===== config.mk =====
export PLATFORM = asap7
export DESIGN_NAME = dmux4way16_router
export DESIGN_NICKNAME = d
export VERILOG_FILES = /design/src/rtl/dmux_pkg.sv /design/src/rtl/dmux_chan_fifo.sv /design/src/rtl/dmux4way16_router.sv
export SDC_FILE = /design/constraint.sdc
export NUM_CORES = 1
export LEC_CHECK = 0
export ABC_AREA = 1
export BUFFER_PORTS_ARGS = -buffer_cell BUFx3_ASAP7_75t_R
export CORE_MARGIN = 2
export CORE_UTILIZATION = 39
export CORNER = TC
export CTS_CLUSTER_DIAMETER = 5
export DETAILED_ROUTE_END_ITERATION = 16
export SETUP_SLACK_MARGIN = 15.0
export SLEW_MARGIN = 20
export SYNTH_ARGS = -nofsm -noshare
export SYNTH_HDL_FRONTEND = slang
export SYNTH_SLANG_ARGS = --single-unit

===== constraint.sdc =====
# times in ps, capacitances in fF
create_clock -name clk -period 320 [get_ports clk]
set_input_delay 64 -clock clk [delete_from_list [all_inputs] [get_ports clk]]
set_output_delay 64 -clock clk [all_outputs]
set_load 2 [all_outputs]

===== src/rtl/dmux_pkg.sv =====
// dmux_pkg: shared channel enum and default sizing for the 4-way 16-bit router
package dmux_pkg;
    typedef enum logic [1:0] {CH_W, CH_X, CH_Y, CH_Z} dmux_ch_t;
    localparam int NUM_CH     = 4;
    localparam int DMUX_WIDTH = 16;
    localparam int DMUX_DEPTH = 2;
    localparam int DMUX_CNT_W = 16;
endpackage


===== src/rtl/dmux_chan_fifo.sv =====
// dmux_chan_fifo: per-channel FIFO with wrap-bit pointers, zero data when empty
// Ports: clk, rst_n (async active-low), push/din write side,
//        pop/dout read side (dout = head, 0 when empty), full, empty status.
module dmux_chan_fifo
    import dmux_pkg::*;
#(
    parameter int WIDTH = DMUX_WIDTH,
    parameter int DEPTH = DMUX_DEPTH
) (
    input  logic             clk,
    input  logic             rst_n,
    input  logic             push,
    input  logic [WIDTH-1:0] din,
    input  logic             pop,
    output logic [WIDTH-1:0] dout,
    output logic             full,
    output logic             empty
);
    localparam int AW = $clog2(DEPTH);
    logic [WIDTH-1:0] mem_q [DEPTH];
    logic [AW:0]      wr_q, rd_q, wr_d, rd_d;
    logic             do_push, do_pop;
    assign empty   = wr_q == rd_q;
    assign full    = (wr_q[AW] != rd_q[AW]) && (wr_q[AW-1:0] == rd_q[AW-1:0]);
    // A full FIFO may still take a push when its head leaves in the same cycle
    assign do_pop  = pop && !empty;
    assign do_push = push && (!full || do_pop);
    assign wr_d    = wr_q + (AW+1)'(do_push);
    assign rd_d    = rd_q + (AW+1)'(do_pop);
    assign dout    = empty ? '0 : mem_q[rd_q[AW-1:0]];
    always_ff @(posedge clk or negedge rst_n) begin
        if (!rst_n) begin
            wr_q <= '0;
            rd_q <= '0;
        end else begin
            wr_q <= wr_d;
            rd_q <= rd_d;
        end
    end
    always_ff @(posedge clk) begin
        if (do_push) mem_q[wr_q[AW-1:0]] <= din;
    end
endmodule


===== src/rtl/dmux4way16_router.sv =====
// dmux4way16_router: registered 4-way demux steering valid/ready words into per-channel FIFOs
// Ports: clk, rst_n (async active-low); IN/s/in_valid/in_ready producer side;
//        W/X/Y/Z channel heads with out_valid/out_ready per channel (bit0=W .. bit3=Z);
//        route_cnt saturating accepted-word counters, present only with DMUX_STATS_EN defined.
module dmux4way16_router
    import dmux_pkg::*;
#(
    parameter int WIDTH = DMUX_WIDTH,
    parameter int DEPTH = DMUX_DEPTH
`ifdef DMUX_STATS_EN
    , parameter int CNT_W = DMUX_CNT_W
`endif
) (
    input  logic               clk,
    input  logic               rst_n,
    input  logic [WIDTH-1:0]   IN,
    input  logic [1:0]         s,
    input  logic               in_valid,
    output logic               in_ready,
    output logic [WIDTH-1:0]   W,
    output logic [WIDTH-1:0]   X,
    output logic [WIDTH-1:0]   Y,
    output logic [WIDTH-1:0]   Z,
    output logic [NUM_CH-1:0]  out_valid,
    input  logic [NUM_CH-1:0]  out_ready
`ifdef DMUX_STATS_EN
    , output logic [NUM_CH*CNT_W-1:0] route_cnt
`endif
);
    logic [NUM_CH-1:0] full, empty, push, pop;
    logic [WIDTH-1:0]  dout [NUM_CH];
    dmux_ch_t          ch;
    assign ch        = dmux_ch_t'(s);
    // Depends only on s and the selected channel's state/ready, never on in_valid
    assign in_ready  = !full[s] || out_ready[s];
    assign out_valid = ~empty;
    assign pop       = out_valid & out_ready;
    assign W         = dout[CH_W];
    assign X         = dout[CH_X];
    assign Y         = dout[CH_Y];
    assign Z         = dout[CH_Z];
    for (genvar i = 0; i < NUM_CH; i++) begin : g_ch
        assign push[i] = in_valid && in_ready && (ch == dmux_ch_t'(i));
        dmux_chan_fifo #(.WIDTH(WIDTH), .DEPTH(DEPTH)) u_fifo (
            .clk   (clk),
            .rst_n (rst_n),
            .push  (push[i]),
            .din   (IN),
            .pop   (pop[i]),
            .dout  (dout[i]),
            .full  (full[i]),
            .empty (empty[i])
        );
    end
`ifdef DMUX_STATS_EN
    logic [CNT_W-1:0] cnt_q [NUM_CH];
    logic [CNT_W-1:0] cnt_d [NUM_CH];
    always_comb begin
        for (int i = 0; i < NUM_CH; i++)
            cnt_d[i] = (push[i] && cnt_q[i] != '1) ? cnt_q[i] + CNT_W'(1) : cnt_q[i];
    end
    always_ff @(posedge clk or negedge rst_n) begin
        if (!rst_n) begin
            for (int i = 0; i < NUM_CH; i++) cnt_q[i] <= '0;
        end else begin
            for (int i = 0; i < NUM_CH; i++) cnt_q[i] <= cnt_d[i];
        end
    end
    for (genvar i = 0; i < NUM_CH; i++) begin : g_cnt
        assign route_cnt[i*CNT_W +: CNT_W] = cnt_q[i];
    end
`endif
endmodule


=== Word level (Yosys, flattened, before mapping) ===
Memories as Yosys holds them, arrays and structs flattened.
Index checks and enable logic that the tools add are counted.

* Equality and inequality tests: 15
* Bitwise gates (word level): 2
* Add/subtract/negate cells: 8
* $lt $le $gt $ge: 1
* Reductions and logical operators: 32
* Muxes and demuxes: 16

{| class="wikitable"
|+ Operators with widths
! cell !! number
|-
| 2-to-1 mux 16 bit || 4
|-
| logical AND 1 bit || 17
|-
| adder 2 x 1 -> 2 bit || 8
|-
| 2-to-1 mux 1 bit || 10
|-
| zero test 1 bit || 9
|-
| == test 2 bit || 4
|-
| logical OR 1 bit || 5
|-
| AND 4 bit || 1
|-
| binary-select mux 1 bit (select 2 bit) || 2
|-
| == test 1 bit || 4
|-
| == test 2 bit, second input constant || 2
|-
| inequality test 1 bit || 4
|-
| inverter 4 bit || 1
|-
| less-than comparator 2 x 3 -> 1 bit, second input constant || 1
|-
| == test 2 x 1 -> 1 bit, second input constant || 1
|-
| zero test 2 bit || 1
|}

* Register bits: 16
* Memory bits (writable): 128
* Memories kept: 4
* Bits of input ports: 25

{| class="wikitable"
|+ Memories
! memory !! depth !! width !! read ports !! clocked after memory_dff !! wr ports !! RTL line !! RTL
|-
| g_ch[0].u_fifo.mem_q || 2 || 16 || 1 || 0 || 1 || dmux_chan_fifo.sv:20 || <nowiki>logic [WIDTH-1:0] mem_q [DEPTH];</nowiki>
|-
| g_ch[1].u_fifo.mem_q || 2 || 16 || 1 || 0 || 1 || dmux_chan_fifo.sv:20 ||
|-
| g_ch[2].u_fifo.mem_q || 2 || 16 || 1 || 0 || 1 || dmux_chan_fifo.sv:20 ||
|-
| g_ch[3].u_fifo.mem_q || 2 || 16 || 1 || 0 || 1 || dmux_chan_fifo.sv:20 ||
|}

=== Longest topological paths before layout ===
Gate-level depths: netlist of the first run.

* Depth in word-level cells: 11
* Mapped depth: 11
* Mapped depth without buffers: 10

=== Cells and area by module ===
From an unflattened synthesis of the first run, not the netlist that was laid out.

* Cells, all modules: 954
* Area total of the unflattened synthesis: 118.200 um^2

{| class="wikitable"
|+ By module, submodules not included
! module !! cells an instance !! area an instance (um^2) !! instances
|-
| dmux_chan_fifo || 229 || 28.577 || 4
|-
| dmux4way16_router || 38 || 3.893 || 1
|}

=== Worst setup path before layout of the first run ===
No wires, ideal clock.

* Path kind: reg2reg
* From: reg g_ch[0].u_fifo.wr_q[0]
* To: mem g_ch[0].u_fifo.mem_q[0][0] (netlist bit)
* Data arrival time: 307.9 ps
* Required time: 299.5 ps
* Slack: -8.4 ps
* Cell stages (with the launch flop): 11
* Buffers on the path: 2
* Cells stage by stage: DFFASRHQNx1 > BUFx4f > XNOR2x1 > AO21x1 > NAND2x1 > INVx1 > AOI21x1 > NAND2x2 > BUFx6f > OAI21x1 > NAND2x2

* Cells in the longest elaborated chain, start to end: 11
* Elaborated cells between the ends (all ways): 18
* Classes of those cells: eq/ne (2); mux (4); bitwise (2); reduce/logical (10)

{| class="wikitable"
|+ Ends and longest elaborated chain
! what !! RTL line !! RTL
|-
| start, declared || dmux_chan_fifo.sv:21 || <nowiki>logic [AW:0] wr_q, rd_q, wr_d, rd_d;</nowiki>
|-
| start signal, assigned || dmux_chan_fifo.sv:36 || <nowiki>wr_q <= wr_d;</nowiki>
|-
| == test 1 bit || dmux_chan_fifo.sv:24 || <nowiki>assign full = (wr_q[AW] != rd_q[AW]) && (wr_q[AW-1:0] == rd_q[AW-1:0]);</nowiki>
|-
| logical AND 1 bit || dmux_chan_fifo.sv:24 ||
|-
| binary-select mux 1 bit (select 2 bit) || dmux4way16_router.sv:35 || <nowiki>assign in_ready = !full[s] || out_ready[s];</nowiki>
|-
| 2-to-1 mux 1 bit (implied by the code) || dmux4way16_router.sv:35 ||
|-
| zero test 1 bit || dmux4way16_router.sv:35 ||
|-
| logical OR 1 bit || dmux4way16_router.sv:35 ||
|-
| logical AND 1 bit (2 in a row) || dmux4way16_router.sv:43 || <nowiki>assign push[i] = in_valid && in_ready && (ch == dmux_ch_t'(i));</nowiki>
|-
| logical AND 1 bit || dmux_chan_fifo.sv:27 || <nowiki>assign do_push = push && (!full || do_pop);</nowiki>
|-
| 2-to-1 mux 1 bit || dmux_chan_fifo.sv:41 || <nowiki>if (do_push) mem_q[wr_q[AW-1:0]] <= din;</nowiki>
|-
| 2-to-1 mux 1 bit (implied by the code) || dmux_chan_fifo.sv:41 ||
|-
| end, declared || dmux_chan_fifo.sv:20 ||
|}

Parallel ways exist; a longest one is shown, timed or not. The select of a mux whose other input is x is not followed.

=== Worst setup path in the final report of the first run ===
* From: reg g_ch[1].u_fifo.rd_q[0]
* To: out X[7]

* Cells in the longest elaborated chain, start to end: 2
* Elaborated cells between the ends (all ways): 3
* Classes of those cells: eq/ne (1); mux (1); memory (1)

{| class="wikitable"
|+ Ends and longest elaborated chain
! what !! RTL line !! RTL
|-
| start, declared || dmux_chan_fifo.sv:21 ||
|-
| start signal, assigned || dmux_chan_fifo.sv:37 || <nowiki>rd_q <= rd_d;</nowiki>
|-
| memory read (2 x 16 bit) / == test 2 bit (equally long branches) || n/a ||
|-
| 2-to-1 mux 16 bit * || dmux_chan_fifo.sv:30 || <nowiki>assign dout = empty ? '0 : mem_q[rd_q[AW-1:0]];</nowiki>
|-
| end, declared || dmux4way16_router.sv:21 || <nowiki>output logic [WIDTH-1:0] X,</nowiki>
|}

Mark *: on every way between the ends. The rest lies on a longest branch, timed or not.

==> impl_results.md, run 1 <==
* Run status: finished with violations
* Failing checks: negative setup slack
* CTS buffer count at 17
* Final worst-path cycle share at 111.7%
* Rows at 67
* Root Buffer Master: BUFx4
* Clock sink count at 144
* Crit-path cells: BUFx3 > BUFx4 > NOR2x1 > AO21x1 > AND2x2 > BUFx6f
* Gate count of the mapped netlist at 1032
* Final slew viol count at 0
* Critical Path Sink Type: primary output
* Chip Height at around 22 µm
* Gr usage total at a little over 7%
* Static leakage at roughly 160 nW
* Clock buffer depth at 2
* Worst path max stage delay at 65 ps
* CP Class: register to primary output
* Fraction of the mapped netlist area in simple logic gates at 36.14%
* Residual DRC count at 0
* Syn Area/Cell at about 0.13 µm²
* Ant. Diodes at 0
* First-pass GRT wire length at ~4.5 mm
* Crit start category: register
* H-tree depth at 4
* WL final at 3.002 mm
* Worst-Margin Slew at 196.2 ps
* DP Cell Count at 1249
* Non-filler instance count after layout at 1355
* Most frequent cells in the layout: INVx1 (134), OAI21x1 (132), BUFx6f (128), DFFHQNx1 (128), NAND2x1 (127)
* Worst Setup Slack, final at -37.39 ps
* Initial Util at 39.96%
* Main combinational cell family by area after synthesis: simple AND/OR/NAND/NOR gates
* Placer Congestion at ~0.54
* Iter 0 DRT Violations at 138
* IO buf count at between 90 and 100
* Most common cell after layout, fill and taps aside: INVx1
* R2R Path Start: g_ch[1].u_fifo.wr_q[0]
* Delay-heaviest family, CP: buffers and inverters
* Via Count at 8858
* Number of setup violations in the final report at 194
* Final Cell Area at 171.5 µm²
* Worst reg2reg endpoint: g_ch[0].u_fifo.wr_q[0]
* Clock slew at reported path FFs at 16 ps
* Pre-Repair DR Iteration Count at 4
* Post-DP Area at 143.7 µm²
* XOR/XNOR Fraction of Synth Area at 3.636%
* Synthesis-to-layout area growth at 29.20%
* Via count of the first global-routing pass at a little under 8000
* Core area at 332.1 µm²
* Yosys cell types at 24
* # Max-Cap Violations at 0
* Critical path fanouts, max at 4
* Achievable Freq at 2.798 GHz
* Syn. warnings at 1
* DIE WIDTH at roughly 22 µm
* Overflow after GRT at 0
* Largest net degree at the start of global routing at 35
* Max VDD drop at 6.784 mV
* Setup TNS at -2993 ps
* Nets at 1233
* CP bufs+invs at 3
* CTS tree: done
* Worst EP required at between 200 and 300 ps
* RSZ-0062 raised after global routing: true
* Reg2Reg Depth at 11
* Max_slew headroom at approximately two fifths
* Reg2reg setup slack at -22 ps
* Wire length per cell at 2.215 µm
* Crit-path slowest cell: DFFASRHQNx1
* DP Wirelength at roughly 1.9 mm
* HP Class: primary input to async pin
* Post-synthesis compound-gate area fraction at 16.32%
* Final Skew at about 5.2 ps
* Post-route minimum period at approximately 360 ps
* Remaining antenna violation count at 0
* Synth Register Bits at 144
* Fin util at 51.63%
* I/O Pins at 94
* Via density per instance at 6.537
* Worst-Skew Late Latency at roughly 85 ps
* Adder-cell area share of the yosys netlist at 0%
* Cell Area, Synth at 132.7 µm²
* Proportion of layout cells with a drive suffix above 1 at roughly 34%
* Final Hold Viols at 0
* Pwr per Cell Area at 28190 mW/mm²
* CP arrival at 293 ps
* Sequential-to-total area share from yosys stat at about a third
* Die Area at 503.9 µm²
cell usage after synthesis:
cell / instances / share of area, %
BUFx2: 41 / 2.3
XOR2x2: 19 / 2.3
AND3x1: 2 / 0.13
TIEHIx1: 1 / 0.033
NOR2x1: 74 / 4.9
NAND2x2: 16 / 1.8
BUFx4: 8 / 0.62
INVx1: 139 / 4.6
BUFx6f: 14 / 1.5
INVx2: 2 / 0.088
NAND2x1: 132 / 8.7
BUFx3: 7 / 0.46
OAI21x1: 132 / 12
DFFASRHQNx1: 16 / 4.6
XNOR2x1: 1 / 0.13
AOI21x1: 5 / 0.44
AO21x1: 65 / 4.3
BUFx4f: 18 / 1.6
AND2x2: 65 / 4.3
DFFHQNx1: 128 / 28
INVx3: 1 / 0.055
NAND3x1: 132 / 16
NOR2x2: 4 / 0.44
XNOR2x2: 10 / 1.2
per-layer routing:
metal  vias up  global-route usage (%)  wire length (µm)
M1        3526                       -                 -
M2        4918                   16.38              1215
M3         346                   14.11              1490
M4          68                   2.118               226
M5           0                   1.617                70
M6           0                       0                 0
M7           -                       0                 0
area by class of cell:
cell class,instances,area [µm²]
Inverter,142,6.342
Fill cell,1691,160.7
Timing Repair Buffer,230,30.05
Clock buffer,23,4.884
Sequential cell,144,43.39
Multi-Input combinational cell,657,80.80
Tap cell,134,3.907
Clock inverter,9,1.400
Tie cell,16,0.6998
state kept, by name, indices dropped and copies added, names as in the netlist:
register,count
g_ch.u_fifo.mem_q,128
g_ch.u_fifo.rd_q,8
g_ch.u_fifo.wr_q,8
what timing repair did:
action	in CTS	in global routing
endpoints found under the setup margin	160	202
setup buffers	27	15
pin swaps	40	93
gates cloned	25	5
hold buffers	2	0
endpoints found under the hold margin	16	0
resized for setup	198	92
worst register-to-register path: cells and delay by family, from the launching register on:
kind	cells	stage delay, ps
buffers and inverters	4	107
XOR/XNOR	2	66
flip-flops	1	65
AND/OR/NAND/NOR	3	57
AO/OA/AOI/OAI	2	27
where the power goes:
group          internal [mW]  total (mW)  switching (mW)
Sequential              1.02        1.16           0.142
Combinational           1.58        3.10            1.52
Clock                  0.336       0.577           0.241
Total                   2.93        4.83            1.91
worst max-delay path by stage:
stage	start	end	cells after the start
global route	g_ch[0].u_fifo.rd_q[0]	in_ready	7
detailed placement	s[0]	g_ch[3].u_fifo.mem_q[0][9]	12
global placement	s[0]	g_ch[3].u_fifo.mem_q[0][5]	12
finish	g_ch[1].u_fifo.rd_q[0]	X[7]	6
CTS	g_ch[0].u_fifo.wr_q[1]	W[13]	6
floorplan	g_ch[3].u_fifo.rd_q[1]	g_ch[0].u_fifo.mem_q[0][2]	9
per-stage QoR:
step                      setup slack (ps)  hold slack (ps)  total power, mW
final                               -37.39            16.14            4.834
after floorplan                     -1.645            42.84            2.994
after detailed placement            -10.46            60.19            3.501
after CTS                           -40.08            15.62            4.603
after global placement              -9.534            59.87            3.491
after global routing                -52.24            14.10            5.023
kinds of logic (layout without fill, tap and decap cells):
family,Yosys count,count (layout)
other,1,16
flip-flops,144,144
buffers and inverters,230,404
XOR/XNOR,30,30
AND/OR/NAND/NOR,425,425
AO/OA/AOI/OAI,202,202
Note: power is estimated with default switching activity, not from simulation.
==> run 2, diff against run 1 <==
--- a/config.mk
+++ b/config.mk
@@ -8,10 +8,11 @@
 export ABC_AREA = 1
 export BUFFER_PORTS_ARGS = -buffer_cell BUFx3_ASAP7_75t_R
 export CORE_MARGIN = 2
-export CORE_UTILIZATION = 39
+export CORE_UTILIZATION = 52
 export CORNER = TC
 export CTS_CLUSTER_DIAMETER = 5
 export DETAILED_ROUTE_END_ITERATION = 16
+export PLACE_DENSITY = 0.73
 export SETUP_SLACK_MARGIN = 15.0
 export SLEW_MARGIN = 20
 export SYNTH_ARGS = -nofsm -noshare
==> constraint.sdc (replaced) <==
# times in ps, capacitances in fF
create_clock -name clk -period 414 [get_ports clk]
set_input_delay 82.8 -clock clk [delete_from_list [all_inputs] [get_ports clk]]
set_output_delay 82.8 -clock clk [all_outputs]
set_load 2 [all_outputs]
==> impl_results.md, run 2 (synthesized netlist as in run 1, its figures left out) <==
* Core area at 248.6 µm²
* Ant. Diodes at 0
* CTS tree: done
* Die Area at 399.0 µm²
* Nets at 1129
* Pwr per Cell Area at 21400 mW/mm²
* Pre-CTS WS at 27.97 ps
* Wire length per cell at 1.963 µm
* Post-route minimum period at 383.5 ps
* Via count of the first global-routing pass at about 7400
* Worst-Skew Late Latency at 87 ps
* WL final at 2.420 mm
* Via Count at 8162
* Max_slew headroom at 43.14%
* Proportion of layout cells with a drive suffix above 1 at 25.34%
* Non-filler instance count after layout at around 1200
* Clock slew at reported path FFs at between 15 and 20 ps
* Gr usage total at under 10%
* Max FFs per register at 128
* Max VDD drop at around 7.4 mV
* DP Cell Count at 1198
* Worst Setup Slack, final at 30.48 ps
* Remaining antenna violation count at 0
* Worst EP required at around 330 ps
* Number of setup violations in the final report at 0
* Achievable Freq at 2.607 GHz
* Final Skew at 9.028 ps
* Pre-Repair DR Iteration Count at 4
* First-pass GRT wire length at a little under 4 mm
* Final Cell Area at roughly 150 µm²
* Synthesis-to-layout area growth at 10.50%
* Crit start category: register
* Most common cell after layout, fill and taps aside: INVx1
* DIE WIDTH at 19.98 µm
* Worst-Margin Slew at 182.0 ps
* RSZ-0062 raised after global routing: false
* Iter 0 DRT Violations at about 270
* Final slew viol count at 0
* Run status: complete, no violations
* Initial Util at 53.38%
* Worst path max stage delay at 67 ps
* Delay-heaviest family, CP: buffers and inverters
* Clock buffer depth at 2
* Final Power at between 3 and 4 mW
* CP bufs+invs at 2
* H-tree depth at 4
* DP Wirelength at 1.639 mm
* Chip Height at 19.98 µm
* IO buf count at 93
* Final Hold Viols at 0
* Largest net degree at the start of global routing at 35
* HP Class: primary input to async pin
* Via density per instance at 6.620
* Root Buffer Master: BUFx4
* Reg2reg setup slack at 66 ps
* Residual DRC count at 0
* Final hold slack at ~12 ps
* Static leakage at 114.6 nW
* Post-DP Area at 139.7 µm²
* Setup TNS at 0 ps
* Overflow after GRT at 0
* Final worst-path cycle share at between 90 and 100%
* Crit-path slowest cell: DFFASRHQNx1
* Most frequent cells in the layout: INVx1 (135), OAI21x1 (132), NAND3x1 (132)
* CP Class: register to primary output
* # Max-Cap Violations at 0
* Fin util at between 50 and 60%
* Clock sink count at 144
* Critical path fanouts, max at 34
* Critical Path Sink Type: primary output
* CTS buffer count at 17
* Crit-path cells: BUFx5 > NOR2x1 > AO21x1 > AND2x2 > BUFx3
* CP arrival at 301 ps
* Rows at 58
* I/O Pins at 94
* Placer Congestion at 0.5453
* R2R Path Start: g_ch[2].u_fifo.rd_q[0]
* Worst reg2reg endpoint: g_ch[3].u_fifo.wr_q[0]
* Reg2Reg Depth at 9
-- run 2: cell count changes in the layout (fill, tap and decap cells not counted), moves of 3 or more --
| cell | change |
|---|---|
| AND2x2 | +50 |
| AND2x4 | -50 |
| BUFx12f | -12 |
| BUFx3 | +27 |
| BUFx6f | -117 |
| INVx3 | +3 |
| NAND3x1 | +23 |
| NAND3x2 | -23 |
-- run 2: layout make-up --
type                            count  area (µm²)
Clock inverter                      7      0.6124
Tie cell                           16      0.6998
Multi-Input combinational cell    657       74.69
Sequential cell                   144       43.39
Inverter                          142       6.328
Tap cell                          116       3.383
Clock buffer                       25       5.715
Timing Repair Buffer              126       11.84
Fill cell                        1328       102.0
-- run 2: per-layer routing --
| metal | track usage [%] | up-vias | wire length, µm | part of all wire [%] |
|---|---|---|---|---|
| M1 | - | 3338 | - | - |
| M2 | 17.45 | 4426 | 987 | 41 |
| M3 | 14.00 | 327 | 1158 | 48 |
| M4 | 2.230 | 69 | 197 | 8.1 |
| M5 | 2.152 | 2 | 76 | 3.1 |
| M6 | 0 | 0 | 0 | 0 |
| M7 | 0 | - | 0 | 0 |
-- run 2: what timing repair did --
item	4_1_cts	5_1_grt
endpoints found under the hold margin	16	0
setup buffers	0	2
setup endpoints to repair	65	51
hold buffers	1	0
gates resized for setup	7	6
cloned	0	0
-- run 2: worst max path at each step --
stage / from / to / slack, ps / cells after the start
after floorplan: s[0] / g_ch[0].u_fifo.mem_q[0][2] / 74 / 11
after global placement: s[0] / g_ch[1].u_fifo.mem_q[0][0] / 30 / 12
after detailed placement: s[0] / g_ch[3].u_fifo.mem_q[0][12] / 28 / 12
after CTS: g_ch[2].u_fifo.rd_q[0] / Y[0] / 13 / 5
after global routing: g_ch[0].u_fifo.rd_q[0] / W[3] / 15 / 5
final: g_ch[1].u_fifo.rd_q[0] / X[5] / 30 / 5
-- run 2: worst register-to-register path: cells and delay by family (launching register included) --
| kind | cells | stage delay [ps] |
|---|---|---|
| AO/OA/AOI/OAI | 2 | 41 |
| flip-flops | 1 | 79 |
| XOR/XNOR | 2 | 83 |
| buffers and inverters | 2 | 72 |
| AND/OR/NAND/NOR | 3 | 55 |
-- run 2: where the power goes --
group          switching (mW)  internal (mW)
sequential              0.117          0.785
clock                   0.176          0.300
combinational           0.977          0.783
total                    1.27           1.87
==> run 3, diff against run 2 <==
--- a/config.mk
+++ b/config.mk
@@ -13,7 +13,7 @@
 export CTS_CLUSTER_DIAMETER = 5
 export DETAILED_ROUTE_END_ITERATION = 16
 export PLACE_DENSITY = 0.73
-export SETUP_SLACK_MARGIN = 15.0
+export SETUP_SLACK_MARGIN = 40.0
 export SLEW_MARGIN = 20
 export SYNTH_ARGS = -nofsm -noshare
 export SYNTH_HDL_FRONTEND = slang
==> impl_results.md, run 3 (synthesized netlist as in run 1, its figures left out) <==
* Final worst-path cycle share at 92.78%
* Crit-path slowest cell: DFFASRHQNx1
* CTS buffer count at 17
* Via density per instance at approximately 6.7
* Top layer used by detailed routing: M5
* Clock sink count at 144
* Setup TNS at 0 ps
* Critical path fanouts, max at 5
* Critical Path Sink Type: primary output
* Worst path most repeated cell: BUFx6f
* Final hold slack at approximately 13 ps
* IO buf count at 93
* Final Hold Viols at 0
* Max FFs per register at 128
* Final Power at around 3.5 mW
* Clock buffer depth at 2
* Residual DRC count at 0
* Fillers at 1287
* Pre-Repair DR Iteration Count at 3
* RSZ-0062 raised after global routing: true
* Max VDD drop at 7.637 mV
* H-tree depth at 4
* Die Area at 399.0 µm²
* CP arrival at ~300 ps
* Largest net degree at the start of global routing at 35
* DP Wirelength at 1.639 mm
* Via Count at 8566
* Chip Height at 19.98 µm
* HP Class: primary input to async pin
* Iter 0 DRT Violations at 265
* Number of setup violations in the final report at 0
* Worst path max stage delay at 59 ps
* Ant. Diodes at 0
* M3 routed WL at 1.307 mm
* Register Area at about 43 µm²
* Pwr per Cell Area at 22560 mW/mm²
* Post-route minimum period at 384.1 ps
* Wire length per cell at between 2 and 2.5 µm
* Achievable Freq at between 2 and 3 GHz
* Worst-Margin Slew at 178.8 ps
* Clock slew at reported path FFs at 16 ps
* Final Skew at 8.037 ps
* Root Buffer Master: BUFx4
* Most common cell after layout, fill and taps aside: INVx1
* DIE WIDTH at 19.98 µm
* Gr usage total at between 7 and 8%
* Max_slew headroom at 44.14%
* Worst reg2reg endpoint: g_ch[0].u_fifo.mem_q[0][0]
* Run status: complete, no violations
* First-pass GRT wire length at 3.946 mm
* Proportion of layout cells with a drive suffix above 1 at 27.73%
* CP Class: register to primary output
* Critical Path Start: g_ch[3].u_fifo.rd_q[0]
* Placer Congestion at ~0.55
* Final slew viol count at 0
* Fin util at 61.73%
* CTS tree: done
* Worst Setup EP: Z[8]
* DP Cell Count at 1198
* DRT M2 WL at 1.076 mm
* Static leakage at between 100 and 150 nW
* R2R Path Start: g_ch[3].u_fifo.rd_q[0]
* Synthesis-to-layout area growth at 15.63%
* M4 WL at roughly 220 µm
* WL final at 2.690 mm
* Via count of the first global-routing pass at 7546
* Remaining antenna violation count at 0
* Rows at 58
* Initial Util at a little over half
* Reg2reg setup slack at 42 ps
* Multi-input logic area at 77.14 µm²
* Worst-Skew Late Latency at 87 ps
* # Max-Cap Violations at 0
* I/O Pins at 94
* Core area at 248.6 µm²
* Nets at around 1200
* Reg2Reg Depth at 11
* Crit start category: register
* Non-filler instance count after layout at 1270
* Most frequent cells in the layout: INVx1 (134), OAI21x1 (132), NAND3x1 (132)
* Worst EP required at 331 ps
* Crit-path cells: BUFx6f > XNOR2x2 > NAND2x2 > AND2x4 > BUFx6f
* Overflow after GRT at 0
[run 3: changes by cell type in the layout (fill, tap and decap cells not counted), moves of 2 or more]
cell     before  now
AND2x2       65   47
BUFx10       19   22
BUFx6f       11   33
AND2x4        0   18
NAND2x2      20   29
BUFx12f       0    2
[run 3: routing by layer]
layer | vias to the layer above | global-route usage (%)
M7 | - | 0
M6 | 0 | 0
M5 | 0 | 2.152
M4 | 75 | 2.393
M3 | 386 | 14.54
M2 | 4683 | 17.76
M1 | 3422 | -
[run 3: where the power goes]
part           switching, mW  total, mW  leakage, nW  internal (mW)
registers              0.111      0.896         32.3          0.785
logic                   1.12       2.09         82.5          0.972
clock network          0.177      0.477         9.43          0.300
total                   1.41       3.46          124           2.06
[run 3: worst min-delay path by stage]
stage | from | endpoint | slack, ps | cells past startpoint
2_1_floorplan | g_ch[1].u_fifo.mem_q[0][14] | g_ch[1].u_fifo.mem_q[0][14] | 60 | 3
3_3_place_gp | g_ch[3].u_fifo.mem_q[0][1] | g_ch[3].u_fifo.mem_q[0][1] | 61 | 3
3_5_place_dp | g_ch[2].u_fifo.mem_q[0][1] | g_ch[2].u_fifo.mem_q[0][1] | 62 | 3
4_1_cts | rst_n | g_ch[3].u_fifo.wr_q[0] | 13 | 2
5_1_grt | rst_n | g_ch[1].u_fifo.rd_q[0] | 8 | 2
6_report | rst_n | g_ch[1].u_fifo.wr_q[0] | 13 | 2
[run 3: worst max-delay path: cells and delay by family, from the launching register on]
kind	cells	cell delay (ps)
flops	1	59
simple gates	2	61
buf+inv	2	38
xor+xnor	1	53
[run 3: through the flow]
stage	setup WS [ps]	area [µm²]
6_report	29.90	153.5
5_1_grt	19.44	153.5
4_1_cts	36.21	147.9
3_5_place_dp	27.97	139.7
3_3_place_gp	29.94	139.7
2_1_floorplan	74.10	133.4
[run 3: area by class of cell]
cell class / count / area share [%]
well taps: 116 / 2.204
inverters: 142 / 4.142
repair buffers: 153 / 10.54
multi-input cells: 667 / 50.27
clock inverters: 7 / 0.3990
flip-flops and latches: 144 / 28.27
clock buffers: 25 / 3.724
tie cells: 16 / 0.4560
[run 3: what timing repair did]
action | 4_1_cts | 5_1_grt
setup buffers | 9 | 15
endpoints found under the hold margin | 16 | 0
cloned | 4 | 11
resized for setup | 23 | 58
setup endpoints to repair | 69 | 63
hold buffers | 1 | 0
pin swaps | 8 | 27
